==> src/rtl/nn_harness_pkg.sv <==
// Shared types and helpers for the on-chip classifier test harness.
package nn_harness_pkg;

  typedef enum logic [2:0] {
    S_IDLE,
    S_FETCH_LABEL,
    S_STREAM,
    S_WAIT_RESULT,
    S_COMPARE,
    S_DONE
  } state_t;

  // Each frame occupies frame_len samples followed by its label word.
  function automatic logic [31:0] frame_word_addr(input logic [31:0] frame,
                                                  input logic [31:0] word,
                                                  input logic [31:0] frame_len);
    return frame * (frame_len + 32'd1) + word;
  endfunction

endpackage

==> src/rtl/nn_prefetch_fifo.sv <==
// Two-entry prefetch FIFO; the head entry is a register driving the stream output directly.
module nn_prefetch_fifo #(
  parameter int WIDTH = 9
) (
  input  logic             i_clk,
  input  logic             i_reset,
  input  logic             push,
  input  logic [WIDTH-1:0] push_data,
  input  logic             pop,
  output logic [WIDTH-1:0] head_data,
  output logic             full,
  output logic             empty,
  output logic [1:0]       count
);

  logic [WIDTH-1:0] head_reg;
  logic [WIDTH-1:0] tail_reg;
  logic [1:0]       count_reg;
  logic             pop_ok;
  logic             push_ok;

  assign pop_ok  = pop && (count_reg != 2'd0);
  assign push_ok = push && ((count_reg != 2'd2) || pop_ok);

  always_ff @(posedge i_clk) begin
    if (i_reset) begin
      head_reg  <= '0;
      tail_reg  <= '0;
      count_reg <= 2'd0;
    end else begin
      case ({push_ok, pop_ok})
        2'b10: begin
          if (count_reg == 2'd0) head_reg <= push_data;
          else                   tail_reg <= push_data;
          count_reg <= count_reg + 2'd1;
        end
        2'b01: begin
          head_reg  <= tail_reg;
          count_reg <= count_reg - 2'd1;
        end
        2'b11: begin
          if (count_reg == 2'd1) begin
            head_reg <= push_data;
          end else begin
            head_reg <= tail_reg;
            tail_reg <= push_data;
          end
        end
        default: ;
      endcase
    end
  end

  assign head_data = head_reg;
  assign count     = count_reg;
  assign empty     = (count_reg == 2'd0);
  assign full      = (count_reg == 2'd2);

endmodule

==> src/rtl/nn_test_harness.sv <==
// Streams stored frames into the classifier, checks each result against its label
// and keeps frame/correct counters for in-system accuracy measurement.
module nn_test_harness
  import nn_harness_pkg::*;
#(
  parameter int DATA_WIDTH     = 8,
  parameter int FRAME_LEN      = 784,
  parameter int NUM_FRAMES     = 1000,
  parameter int RESULT_WIDTH   = 32,
  parameter int TIMEOUT_CYCLES = 65536,
  parameter int ADDR_WIDTH     = $clog2(NUM_FRAMES*(FRAME_LEN+1))
) (
  input  logic                              i_clk,
  input  logic                              i_reset,
  input  logic                              i_start,
  output logic                              o_busy,
  output logic                              o_done,
  output logic [ADDR_WIDTH-1:0]             o_mem_addr,
  output logic                              o_mem_en,
  input  logic [DATA_WIDTH-1:0]             i_mem_data,
  output logic [DATA_WIDTH-1:0]             o_m_axis_data,
  output logic                              o_m_axis_valid,
  output logic                              o_m_axis_last,
  input  logic                              i_m_axis_ready,
  input  logic [RESULT_WIDTH-1:0]           i_s_axis_data,
  input  logic                              i_s_axis_valid,
  output logic                              o_s_axis_ready,
  output logic [$clog2(NUM_FRAMES+1)-1:0]   o_frames_run,
  output logic [$clog2(NUM_FRAMES+1)-1:0]   o_correct,
  output logic [RESULT_WIDTH-1:0]           o_last_detected,
  output logic [DATA_WIDTH-1:0]             o_last_expected,
  output logic                              o_timeout
);

  localparam int BEAT_W = $clog2(FRAME_LEN+1);
  localparam int FRM_W  = $clog2(NUM_FRAMES+1);
  localparam int TMR_W  = $clog2(TIMEOUT_CYCLES+1);
  localparam logic [BEAT_W-1:0] BEAT_LAST  = BEAT_W'(FRAME_LEN-1);
  localparam logic [BEAT_W-1:0] BEAT_END   = BEAT_W'(FRAME_LEN);
  localparam logic [FRM_W-1:0]  FRAME_LAST = FRM_W'(NUM_FRAMES-1);
  localparam logic [TMR_W-1:0]  TMR_LAST   = TMR_W'(TIMEOUT_CYCLES-1);

  state_t                    state_reg, state_next;
  logic [FRM_W-1:0]          frame_reg, frame_next;
  logic                      label_pend_reg, label_pend_next;
  logic [DATA_WIDTH-1:0]     label_reg, label_next;
  logic [BEAT_W-1:0]         issue_reg, issue_next;
  logic [BEAT_W-1:0]         beat_reg, beat_next;
  logic                      rd_valid_reg, rd_valid_next;
  logic                      rd_last_reg, rd_last_next;
  logic [TMR_W-1:0]          timer_reg, timer_next;
  logic                      match_reg, match_next;
  logic [RESULT_WIDTH-1:0]   detected_reg, detected_next;
  logic [FRM_W-1:0]          frames_reg, frames_next;
  logic [FRM_W-1:0]          correct_reg, correct_next;
  logic                      timeout_reg, timeout_next;
  logic                      done_reg, done_next;

  logic                      mem_en;
  logic [31:0]               mem_word;
  logic                      s_ready;
  logic [2:0]                occupancy;
  logic                      fifo_pop;
  logic [DATA_WIDTH:0]       fifo_head;
  logic                      fifo_full;
  logic                      fifo_empty;
  logic [1:0]                fifo_count;

  nn_prefetch_fifo #(
    .WIDTH(DATA_WIDTH+1)
  ) u_fifo (
    .i_clk    (i_clk),
    .i_reset  (i_reset),
    .push     (rd_valid_reg),
    .push_data({rd_last_reg, i_mem_data}),
    .pop      (fifo_pop),
    .head_data(fifo_head),
    .full     (fifo_full),
    .empty    (fifo_empty),
    .count    (fifo_count)
  );

  assign fifo_pop = !fifo_empty && i_m_axis_ready;

  always_comb begin
    state_next      = state_reg;
    frame_next      = frame_reg;
    label_pend_next = label_pend_reg;
    label_next      = label_reg;
    issue_next      = issue_reg;
    beat_next       = beat_reg;
    rd_valid_next   = 1'b0;
    rd_last_next    = rd_last_reg;
    timer_next      = timer_reg;
    match_next      = match_reg;
    detected_next   = detected_reg;
    frames_next     = frames_reg;
    correct_next    = correct_reg;
    timeout_next    = timeout_reg;
    done_next       = done_reg;
    mem_en          = 1'b0;
    mem_word        = '0;
    s_ready         = 1'b0;
    // Occupancy after this cycle's pop, so a steady stream keeps one read in flight.
    occupancy = 3'(fifo_count) + 3'(rd_valid_reg) - 3'(fifo_pop);

    case (state_reg)
      S_IDLE, S_DONE: begin
        if (i_start) begin
          frames_next     = '0;
          correct_next    = '0;
          timeout_next    = 1'b0;
          done_next       = 1'b0;
          frame_next      = '0;
          label_pend_next = 1'b0;
          state_next      = S_FETCH_LABEL;
        end
      end
      S_FETCH_LABEL: begin
        if (!label_pend_reg) begin
          mem_en          = 1'b1;
          mem_word        = 32'(FRAME_LEN);
          label_pend_next = 1'b1;
        end else begin
          label_next      = i_mem_data;
          label_pend_next = 1'b0;
          issue_next      = '0;
          beat_next       = '0;
          state_next      = S_STREAM;
        end
      end
      S_STREAM: begin
        if ((issue_reg != BEAT_END) && (occupancy < 3'd2) && !(fifo_full && !fifo_pop)) begin
          mem_en        = 1'b1;
          mem_word      = 32'(issue_reg);
          issue_next    = issue_reg + 1'b1;
          rd_valid_next = 1'b1;
          rd_last_next  = (issue_reg == BEAT_LAST);
        end
        if (fifo_pop) begin
          beat_next = beat_reg + 1'b1;
          if (beat_reg == BEAT_LAST) begin
            timer_next = '0;
            state_next = S_WAIT_RESULT;
          end
        end
      end
      S_WAIT_RESULT: begin
        s_ready = 1'b1;
        if (i_s_axis_valid) begin
          detected_next = i_s_axis_data;
          match_next    = (i_s_axis_data == RESULT_WIDTH'(label_reg));
          state_next    = S_COMPARE;
        end else if (timer_reg == TMR_LAST) begin
          timeout_next = 1'b1;
          match_next   = 1'b0;
          state_next   = S_COMPARE;
        end else begin
          timer_next = timer_reg + 1'b1;
        end
      end
      S_COMPARE: begin
        frames_next = frames_reg + 1'b1;
        if (match_reg) correct_next = correct_reg + 1'b1;
        if (frame_reg == FRAME_LAST) begin
          done_next  = 1'b1;
          state_next = S_DONE;
        end else begin
          frame_next      = frame_reg + 1'b1;
          label_pend_next = 1'b0;
          state_next      = S_FETCH_LABEL;
        end
      end
      default: state_next = S_IDLE;
    endcase
  end

  always_ff @(posedge i_clk) begin
    if (i_reset) begin
      state_reg      <= S_IDLE;
      frame_reg      <= '0;
      label_pend_reg <= 1'b0;
      label_reg      <= '0;
      issue_reg      <= '0;
      beat_reg       <= '0;
      rd_valid_reg   <= 1'b0;
      rd_last_reg    <= 1'b0;
      timer_reg      <= '0;
      match_reg      <= 1'b0;
      detected_reg   <= '0;
      frames_reg     <= '0;
      correct_reg    <= '0;
      timeout_reg    <= 1'b0;
      done_reg       <= 1'b0;
    end else begin
      state_reg      <= state_next;
      frame_reg      <= frame_next;
      label_pend_reg <= label_pend_next;
      label_reg      <= label_next;
      issue_reg      <= issue_next;
      beat_reg       <= beat_next;
      rd_valid_reg   <= rd_valid_next;
      rd_last_reg    <= rd_last_next;
      timer_reg      <= timer_next;
      match_reg      <= match_next;
      detected_reg   <= detected_next;
      frames_reg     <= frames_next;
      correct_reg    <= correct_next;
      timeout_reg    <= timeout_next;
      done_reg       <= done_next;
    end
  end

  assign o_busy          = (state_reg != S_IDLE) && (state_reg != S_DONE);
  assign o_done          = done_reg;
  assign o_mem_en        = mem_en;
  assign o_mem_addr      = mem_en ? ADDR_WIDTH'(frame_word_addr(32'(frame_reg), mem_word, 32'(FRAME_LEN))) : '0;
  assign o_m_axis_data   = fifo_head[DATA_WIDTH-1:0];
  assign o_m_axis_last   = fifo_head[DATA_WIDTH];
  assign o_m_axis_valid  = !fifo_empty;
  assign o_s_axis_ready  = s_ready;
  assign o_frames_run    = frames_reg;
  assign o_correct       = correct_reg;
  assign o_last_detected = detected_reg;
  assign o_last_expected = label_reg;
  assign o_timeout       = timeout_reg;

endmodule
==> config.mk <==
export PLATFORM = ihp-sg13g2
export DESIGN_NAME = nn_test_harness
export DESIGN_NICKNAME = d
export VERILOG_FILES = /design/src/rtl/nn_harness_pkg.sv /design/src/rtl/nn_prefetch_fifo.sv /design/src/rtl/nn_test_harness.sv
export SDC_FILE = /design/constraint.sdc
export NUM_CORES = 1
export LEC_CHECK = 0
export ABC_CLOCK_PERIOD_IN_PS = 2800
export BUFFER_PORTS_ARGS = -buffer_cell sg13g2_buf_1
export CAP_MARGIN = 20
export CELL_PAD_IN_SITES_DETAIL_PLACEMENT = 1
export CELL_PAD_IN_SITES_GLOBAL_PLACEMENT = 1
export CORE_AREA = 20 20 237 218
export DETAILED_ROUTE_END_ITERATION = 10
export DIE_AREA = 0 0 257 238
export PLACE_DENSITY_LB_ADDON = 0.2
export SYNTH_ARGS = -nofsm -noshare
export SYNTH_HDL_FRONTEND = slang
export SYNTH_HIERARCHICAL = 1
export SYNTH_SLANG_ARGS = --single-unit
==> constraint.sdc <==
create_clock -name i_clk -period 2.8 [get_ports i_clk]
set_clock_uncertainty 0.15 [all_clocks]
set_input_delay 0.42 -clock i_clk [delete_from_list [all_inputs] [get_ports i_clk]]
set_output_delay 0.42 -clock i_clk [all_outputs]
set_load 0.03 [all_outputs]
==> results.md, run 1 <==
* Syn Inst Count at 1228
* Max FFs per register at 32
* Hold endpoint: o_last_detected[13]$_SDFFE_PP0P_
* Metal4 wire length at 816 um
* Critical path class: flip-flop to primary output
* Main flop type after synthesis: dfrbpq_1
* Avg Synthesized Cell Area at 13.91 sq um
* Fin crit share at 122.2%
* Worst min path class: input port to flip-flop
* Area of the die at 0.06117 sq mm
* R2r endpoint: state_reg[2]$_SDFFE_PP0P_
* Tmin final at between 3000 and 4000 ps
* Gpl congestion at ~0.52
* Final nets at 1769
* Violated checks: fanout limit, setup timing
* CTS root buf: buf_8
* CTS tree: done
* Vias per cell at 5.620
* Largest cells by area after synthesis: dfrbpq_1, nand2_1, a21oi_1
* Pins over their fanout limit at 1
* Biggest area consumer among synthesized cells: dfrbpq_1
* Slew HR at 84.87%
* Clock Latency Late Sink at 380 ps
* Metal3 wire length at 18520 um
* Routed WL per cell at between 20 and 30 um
* DIE HEIGHT at 238 um
* Post-CTS Hold Buffers at 0
* Metal2 WL at 24250 um
* Final Core Density at 52.79%
* Crit end category: primary output
* CP max FO at 4
* Area of the multi-input gates at 0.009344 sq mm
* Comb power frac at 18.4%
* Io pins at 140
* WP data arrival at 2850 ps
* Vias at between 9000 and 10000
* Worst-path clk slew at 30 ps
* Synthesized area at between 0.015 and 0.02 sq mm
* Pwr dens at roughly 290 mW/mm^2
* Row count at 51
* Max Buffers Root-to-Sink at 3
* Leak at approximately 1.2 uW
* Seq cells post-synth at approximately 140
* Core Area at 0.04173 sq mm
* Buffers added on ports at 139
* Share of the synthesized area in the top cell type at 39.01%
* Diode count at 0
* Register cell area after layout at 0.006664 sq mm
* Hold path start: i_s_axis_data[13]
* Area Growth Syn to Fin at 29.00%
* NetSw at approximately 1600 uW
* Post-synth top cells: nand2_1, nor2_1, dfrbpq_1
* Post-synthesis sequential area ratio at 39.01%
* Clock Sinks at between 100 and 150
* Place WS at -423.6 ps
* Initial core utilization at roughly two fifths
* R2R depth at 13
* FF-to-FF setup slack at 250 ps
* Vias in the first global route at 10420
* Yosys warns at 4
* Die X-Extent at between 200 and 300 um
* Flop pwr share at 43.5%
* Fillers at 3068
* Initial DRT Pass Iterations at 4
* R2r startpoint: timer_reg[0]$_SDFFE_PP0P_
* Final number of setup-violating endpoints at 15
* Worst hold stages at 3
* Peak supply drop at 15100 uV
* Internal power at around 5000 uW
* Routed Antenna Nets at 0
* Placed insts at 1655
* CTS buffer count at 49
* Worst Tran Pin Value at 379.4 ps
* Global-route wire length before repair at 69530 um
* Status: finished, violations left
* Startpoint types: flip-flop
* Final Slew Violations at 0
* Setup slack after layout at -622.9 ps
* HPWL after detailed placement at approximately 35000 um
* WP data required at 2230 ps
* DR DRC count at 0
* Layout cell share with drive strength beyond 1 at 8.266%
* Final wirelength at 43590 um
* Starting DRC count in detailed routing at around 560
* Clk pwr share at 38.0%
* Maximum clock frequency at 0.2922 GHz
* Unrepaired setup endpoints after global routing: yes
* Most frequent cell after synthesis: nand2_1
* Pin count of the biggest net entering global routing at 17
* GRT Total Usage at 9.440%
* Htree depth at 5
* Tapcells at 0
* GR Overflow Total at 0
* Max_cap viols at 0
* Antenna violations before repair at 0
* Final Hold Fails at 0
* Net Sw Frac at 24.30%
* Netlist cell types at 39
* DR top layer: Metal5
* Fin cells at 1730
## layout by cell type (no fill, tap or decap), drive strengths merged
cell type and count:
or4 5, xnor2 70, buf 457, and2 21
nand3 48, a21oi 127, a221oi 20, and3 12
nor2b 19, nand3b 14, nor4 19, tiehi 136
xor2 37, dfrbpq 136, mux2 13, a22oi 17
nand2 172, o21ai 93, nor3 31, nand2b 25
a21o 19, inv 57, or2 9, nand4 22
or3 1, nor2 143, and4 7
## how the worst max path moves through the flow
stage | endpoint | start
finish | o_mem_addr[19] | u_fifo/count[1]$_SDFFE_PP0P_
floorplan | o_mem_addr[19] | u_fifo/count[1]$_SDFFE_PP0P_
detailed placement | o_mem_addr[19] | i_m_axis_ready
global placement | o_mem_addr[18] | i_m_axis_ready
global route | o_mem_addr[17] | u_fifo/count[1]$_SDFFE_PP0P_
CTS | o_mem_addr[19] | u_fifo/count[1]$_SDFFE_PP0P_
## stage by stage
step / total power (uW) / hold WS [ps] / area [sq um] / setup TNS (ps)
2_1_floorplan: 3560 / 115.3 / 18110 / -924.6
3_3_place_gp: 3933 / 131.4 / 20150 / -1716
3_5_place_dp: 3961 / 135.7 / 20150 / -2801
4_1_cts: 6452 / 55.86 / 21890 / -5480
5_1_grt: 6722 / 30.88 / 22030 / -10620
6_report: 6430 / 78.33 / 22030 / -6553
## power by group through the flow
stage | clock [uW] | sequential [uW] | combinational (uW)
after CTS | 2480 | 2800 | 1170
after floorplan | 0 | 2850 | 713
after global placement | 0 | 2820 | 1110
final | 2450 | 2800 | 1190
after detailed placement | 0 | 2820 | 1140
after global routing | 2590 | 2810 | 1320
## layer usage
metal	track usage, %	vias up
Metal5	0	-
Metal4	0	2
Metal3	14.81	156
Metal2	23.82	4439
Metal1	-	5125
## repair_timing
action | 4_1_cts | 5_1_grt
endpoints found under the setup margin | 17 | 20
gates resized for setup | 30 | 21
pin swaps | 21 | 17
setup buffers | 12 | 8
## cells by family after synthesis
group	after synthesis	synth area share (%)
AOI/OAI and AO/OA	276	16.10
xor gates and xnor gates	107	9.094
buffers and inverters	146	6.736
DFF	136	39.01
muxes	13	1.402
other	2	0.08499
and+or+nand+nor	548	27.57
## layout make-up
cell class / count / area share, %
clock buffer: 49 / 6.827
multi-input combinational: 944 / 42.41
clock inverter: 8 / 0.1976
tie: 136 / 4.480
timing repair buffer: 408 / 14.57
sequential: 136 / 30.25
inverter: 49 / 1.268
## worst max-delay path, cell delays in order (launching register included)
cell and delay (ps):
dfrbpq_2 180, or2_1 110, inv_4 30, nand2b_2 140
inv_4 40, a22oi_1 90, buf_2 130, nand3b_1 190
nor3_2 100, mux2_2 130, nand4_1 150, a221oi_1 240
nand3_1 130, buf_4 100, nand2_2 40, a221oi_1 80
o21ai_1 160, nand2_1 100, a221oi_1 160, buf_2 170
Note: power is estimated with default switching activity, not from simulation.
==> run 2: changes to the inputs <==
--- a/config.mk
+++ b/config.mk
@@ -5,14 +5,15 @@
 export SDC_FILE = /design/constraint.sdc
 export NUM_CORES = 1
 export LEC_CHECK = 0
-export ABC_CLOCK_PERIOD_IN_PS = 2800
+export ABC_AREA = 1
+export ABC_CLOCK_PERIOD_IN_PS = 3000
 export BUFFER_PORTS_ARGS = -buffer_cell sg13g2_buf_1
 export CAP_MARGIN = 20
 export CELL_PAD_IN_SITES_DETAIL_PLACEMENT = 1
 export CELL_PAD_IN_SITES_GLOBAL_PLACEMENT = 1
-export CORE_AREA = 20 20 237 218
+export CORE_AREA = 20 20 228 210
 export DETAILED_ROUTE_END_ITERATION = 10
-export DIE_AREA = 0 0 257 238
+export DIE_AREA = 0 0 248 230
 export PLACE_DENSITY_LB_ADDON = 0.2
 export SYNTH_ARGS = -nofsm -noshare
 export SYNTH_HDL_FRONTEND = slang
==> constraint.sdc (replaced) <==
create_clock -name i_clk -period 3 [get_ports i_clk]
set_clock_uncertainty 0.15 [all_clocks]
set_input_delay 0.45 -clock i_clk [delete_from_list [all_inputs] [get_ports i_clk]]
set_output_delay 0.45 -clock i_clk [all_outputs]
set_load 0.03 [all_outputs]
==> results.md, run 2 <==
* Worst-path clk slew at 30 ps
* Worst min path class: input port to flip-flop
* Tapcells at 0
* Antenna violations before repair at 0
* Netlist cell types at 35
* Area Growth Syn to Fin at 32.28%
* Setup slack after layout at -568.4 ps
* DIE HEIGHT at ~230 um
* Max_cap viols at 0
* R2r startpoint: timer_reg[1]$_SDFFE_PP0P_
* R2r endpoint: timer_reg[11]$_SDFFE_PP0P_
* Placed cell areas at about 0.018 sq mm
* GR Overflow Total at 0
* Area of the die at 0.05704 sq mm
* Hold endpoint: o_last_detected[11]$_SDFFE_PP0P_
* HPWL after detailed placement at 29500 um
* Htree depth at 5
* Max incr delay on CP at 210 ps
* Max FFs per register at 32
* Yosys warns at 4
* Clock Sinks at 136
* Starting DRC count in detailed routing at between 200 and 300
* Worst Tran Pin Value at 339.0 ps
* Slowest CP cell: dfrbpq_2
* Row count at 49
* Diode count at 0
* Total Power at 6249 uW
* GRT Total Usage at under 10%
* Tmin final at 3568 ps
* Vias in the first global route at roughly 9400
* Pin count of the biggest net entering global routing at 17
* Syn Inst Count at 1152
* Post-CTS Hold Buffers at 0
* Maximum clock frequency at 0.2802 GHz
* Post-Layout Inst Area at 0.02027 sq mm
* Final wirelength at 37420 um
* Peak supply drop at 9466 uV
* Vias per cell at 5.271
* Core Area at about 0.038 sq mm
* CTS root buf: buf_8
* Routed Antenna Nets at 0
* CTS tree: done
* Share of the synthesized area in the top cell type at 43.48%
* Synthesized area at 0.01532 sq mm
* Seq cells post-synth at roughly 140
* Worst hold stages at 3
* Pins over their fanout limit at 1
* Main flop type after synthesis: dfrbpq_1
* Post-synth top cells: inv_1, nor2_1, a21oi_1
* CP Buf/Inv Count at 6
* Die X-Extent at 248 um
* Most frequent cell after synthesis: inv_1
* Initial DRT Pass Iterations at 4
* Unrepaired setup endpoints after global routing: yes
* Startpoint types: flip-flop
* Io pins at 140
* Buffers added on ports at about 140
* WP data required at 2400 ps
* CP max FO at 8
* Final Slew Violations at 0
* Hold path start: i_s_axis_data[11]
* Final number of setup-violating endpoints at 14
* Commonest non-fill, non-tap cells in the layout: buf_1, inv_1, nor2_1
* Status: finished, violations left
* Most used cell, CP: nand2_2
* Post-synthesis sequential area ratio at 43.48%
* Critical path class: flip-flop to primary output
* Avg Synthesized Cell Area at 13.30 sq um
* Largest cells by area after synthesis: dfrbpq_1, a21oi_1, nor2_1
* Crit end category: primary output
* Gpl congestion at 0.5531
* Global-route wire length before repair at 58850 um
* Cell family with most CP delay: simple AND/OR/NAND/NOR gates
* Fin crit share at 118.9%
* Clock Latency Late Sink at approximately 370 ps
* Biggest area consumer among synthesized cells: dfrbpq_1
* Leak at between 1 and 1.5 uW
* FF-to-FF setup slack at 330 ps
* Initial core utilization at 39.81%
* Final Hold Fails at 0
* Max Buffers Root-to-Sink at 3
* Pwr dens at between 300 and 400 mW/mm^2
* Routed WL per cell at 22.96 um
* Slew HR at 86.48%
* Violated checks: fanout limit, setup timing
* Layout cell share with drive strength beyond 1 at 10.67%
* Commonest non-fill, non-tap cell in the layout: buf_1
* Final nets at 1669
* R2R depth at 27
* WP data arrival at 2970 ps
* Vias at 8591
* DR DRC count at 0
* CTS buffer count at 49
[run 2: changes by cell type after synthesis, moves of 15 or more]
cell	change
nand2_1	-35
nor3_1	+24
and2_1	-15
nand2_2	+21
inv_1	+115
xor2_1	-24
nand3_1	-19
a21o_1	-16
xnor2_1	-29
buf_1	-16
a21oi_1	+19
buf_2	-32
[run 2: how the worst max path moves through the flow]
stage | start | end | depth (start not counted)
2_1_floorplan | i_m_axis_ready | o_mem_addr[19] | 26
3_3_place_gp | i_m_axis_ready | o_mem_addr[19] | 28
3_5_place_dp | i_m_axis_ready | o_mem_addr[19] | 29
4_1_cts | u_fifo/count[0]$_SDFFE_PP0P_ | o_mem_addr[19] | 27
5_1_grt | u_fifo/count[0]$_SDFFE_PP0P_ | o_mem_addr[18] | 32
6_report | u_fifo/count[0]$_SDFFE_PP0P_ | o_mem_addr[18] | 33
[run 2: worst min-delay path: stages]
cell     delay (ps)
buf_1            60
inv_1            30
a21oi_1          50
[run 2: routing by layer]
| layer | wire, um | share of wire, % | vias up | GRT usage [%] |
|---|---|---|---|---|
| Metal1 | - | - | 4674 | - |
| Metal2 | 19590 | 52 | 3846 | 21.05 |
| Metal3 | 17510 | 47 | 71 | 14.67 |
| Metal4 | 322 | 0.86 | 0 | 0 |
| Metal5 | 0 | 0 | - | 0 |
[run 2: final cells by class]
class,instances,area (sq um)
timing repair buffer,328,2644
tie,136,987.0
multi-input combinational,799,7421
fill,2847,18230
sequential,136,6666
inverter,174,1005
clock inverter,8,43.55
clock buffer,49,1504
[run 2: repair_timing]
action                     4_1_cts  5_1_grt
pin swaps                       10       16
setup endpoints to repair       14       27
hold endpoints to repair         0        0
setup buffers                   41       12
resized for setup               28       49
[run 2: cell families (layout without fill, tap and decap cells)]
| family | after synthesis | after routing | synth area share [%] |
|---|---|---|---|
| xor gates and xnor gates | 54 | 54 | 5.115 |
| other | 2 | 136 | 0.09472 |
| DFF | 136 | 136 | 43.48 |
| AOI/OAI and AO/OA | 258 | 258 | 15.80 |
| buffers and inverters | 215 | 559 | 8.833 |
| and+or+nand+nor | 487 | 487 | 26.68 |
[run 2: power by group]
part           switching [uW]  internal (uW)  total [uW]
combinational             857            433        1290
sequential               54.8           2650        2710
clock                     667           1590        2250
[run 2: stage by stage]
stage | TNS (ps) | std cells | hold slack, ps | util, % | setup slack (ps)
3_5_place_dp | -4851 | 1540 | 127.8 | 47.10 | -615.5
6_report | -5760 | 1630 | 110.4 | 52.66 | -568.4
5_1_grt | -9961 | 1630 | 91.41 | 52.66 | -863.1
4_1_cts | -5966 | 1635 | 79.63 | 52.12 | -550.3
2_1_floorplan | -945.0 | 1286 | 110.4 | - | -192.6
3_3_place_gp | -3181 | 1540 | 121.1 | 47.10 | -460.1
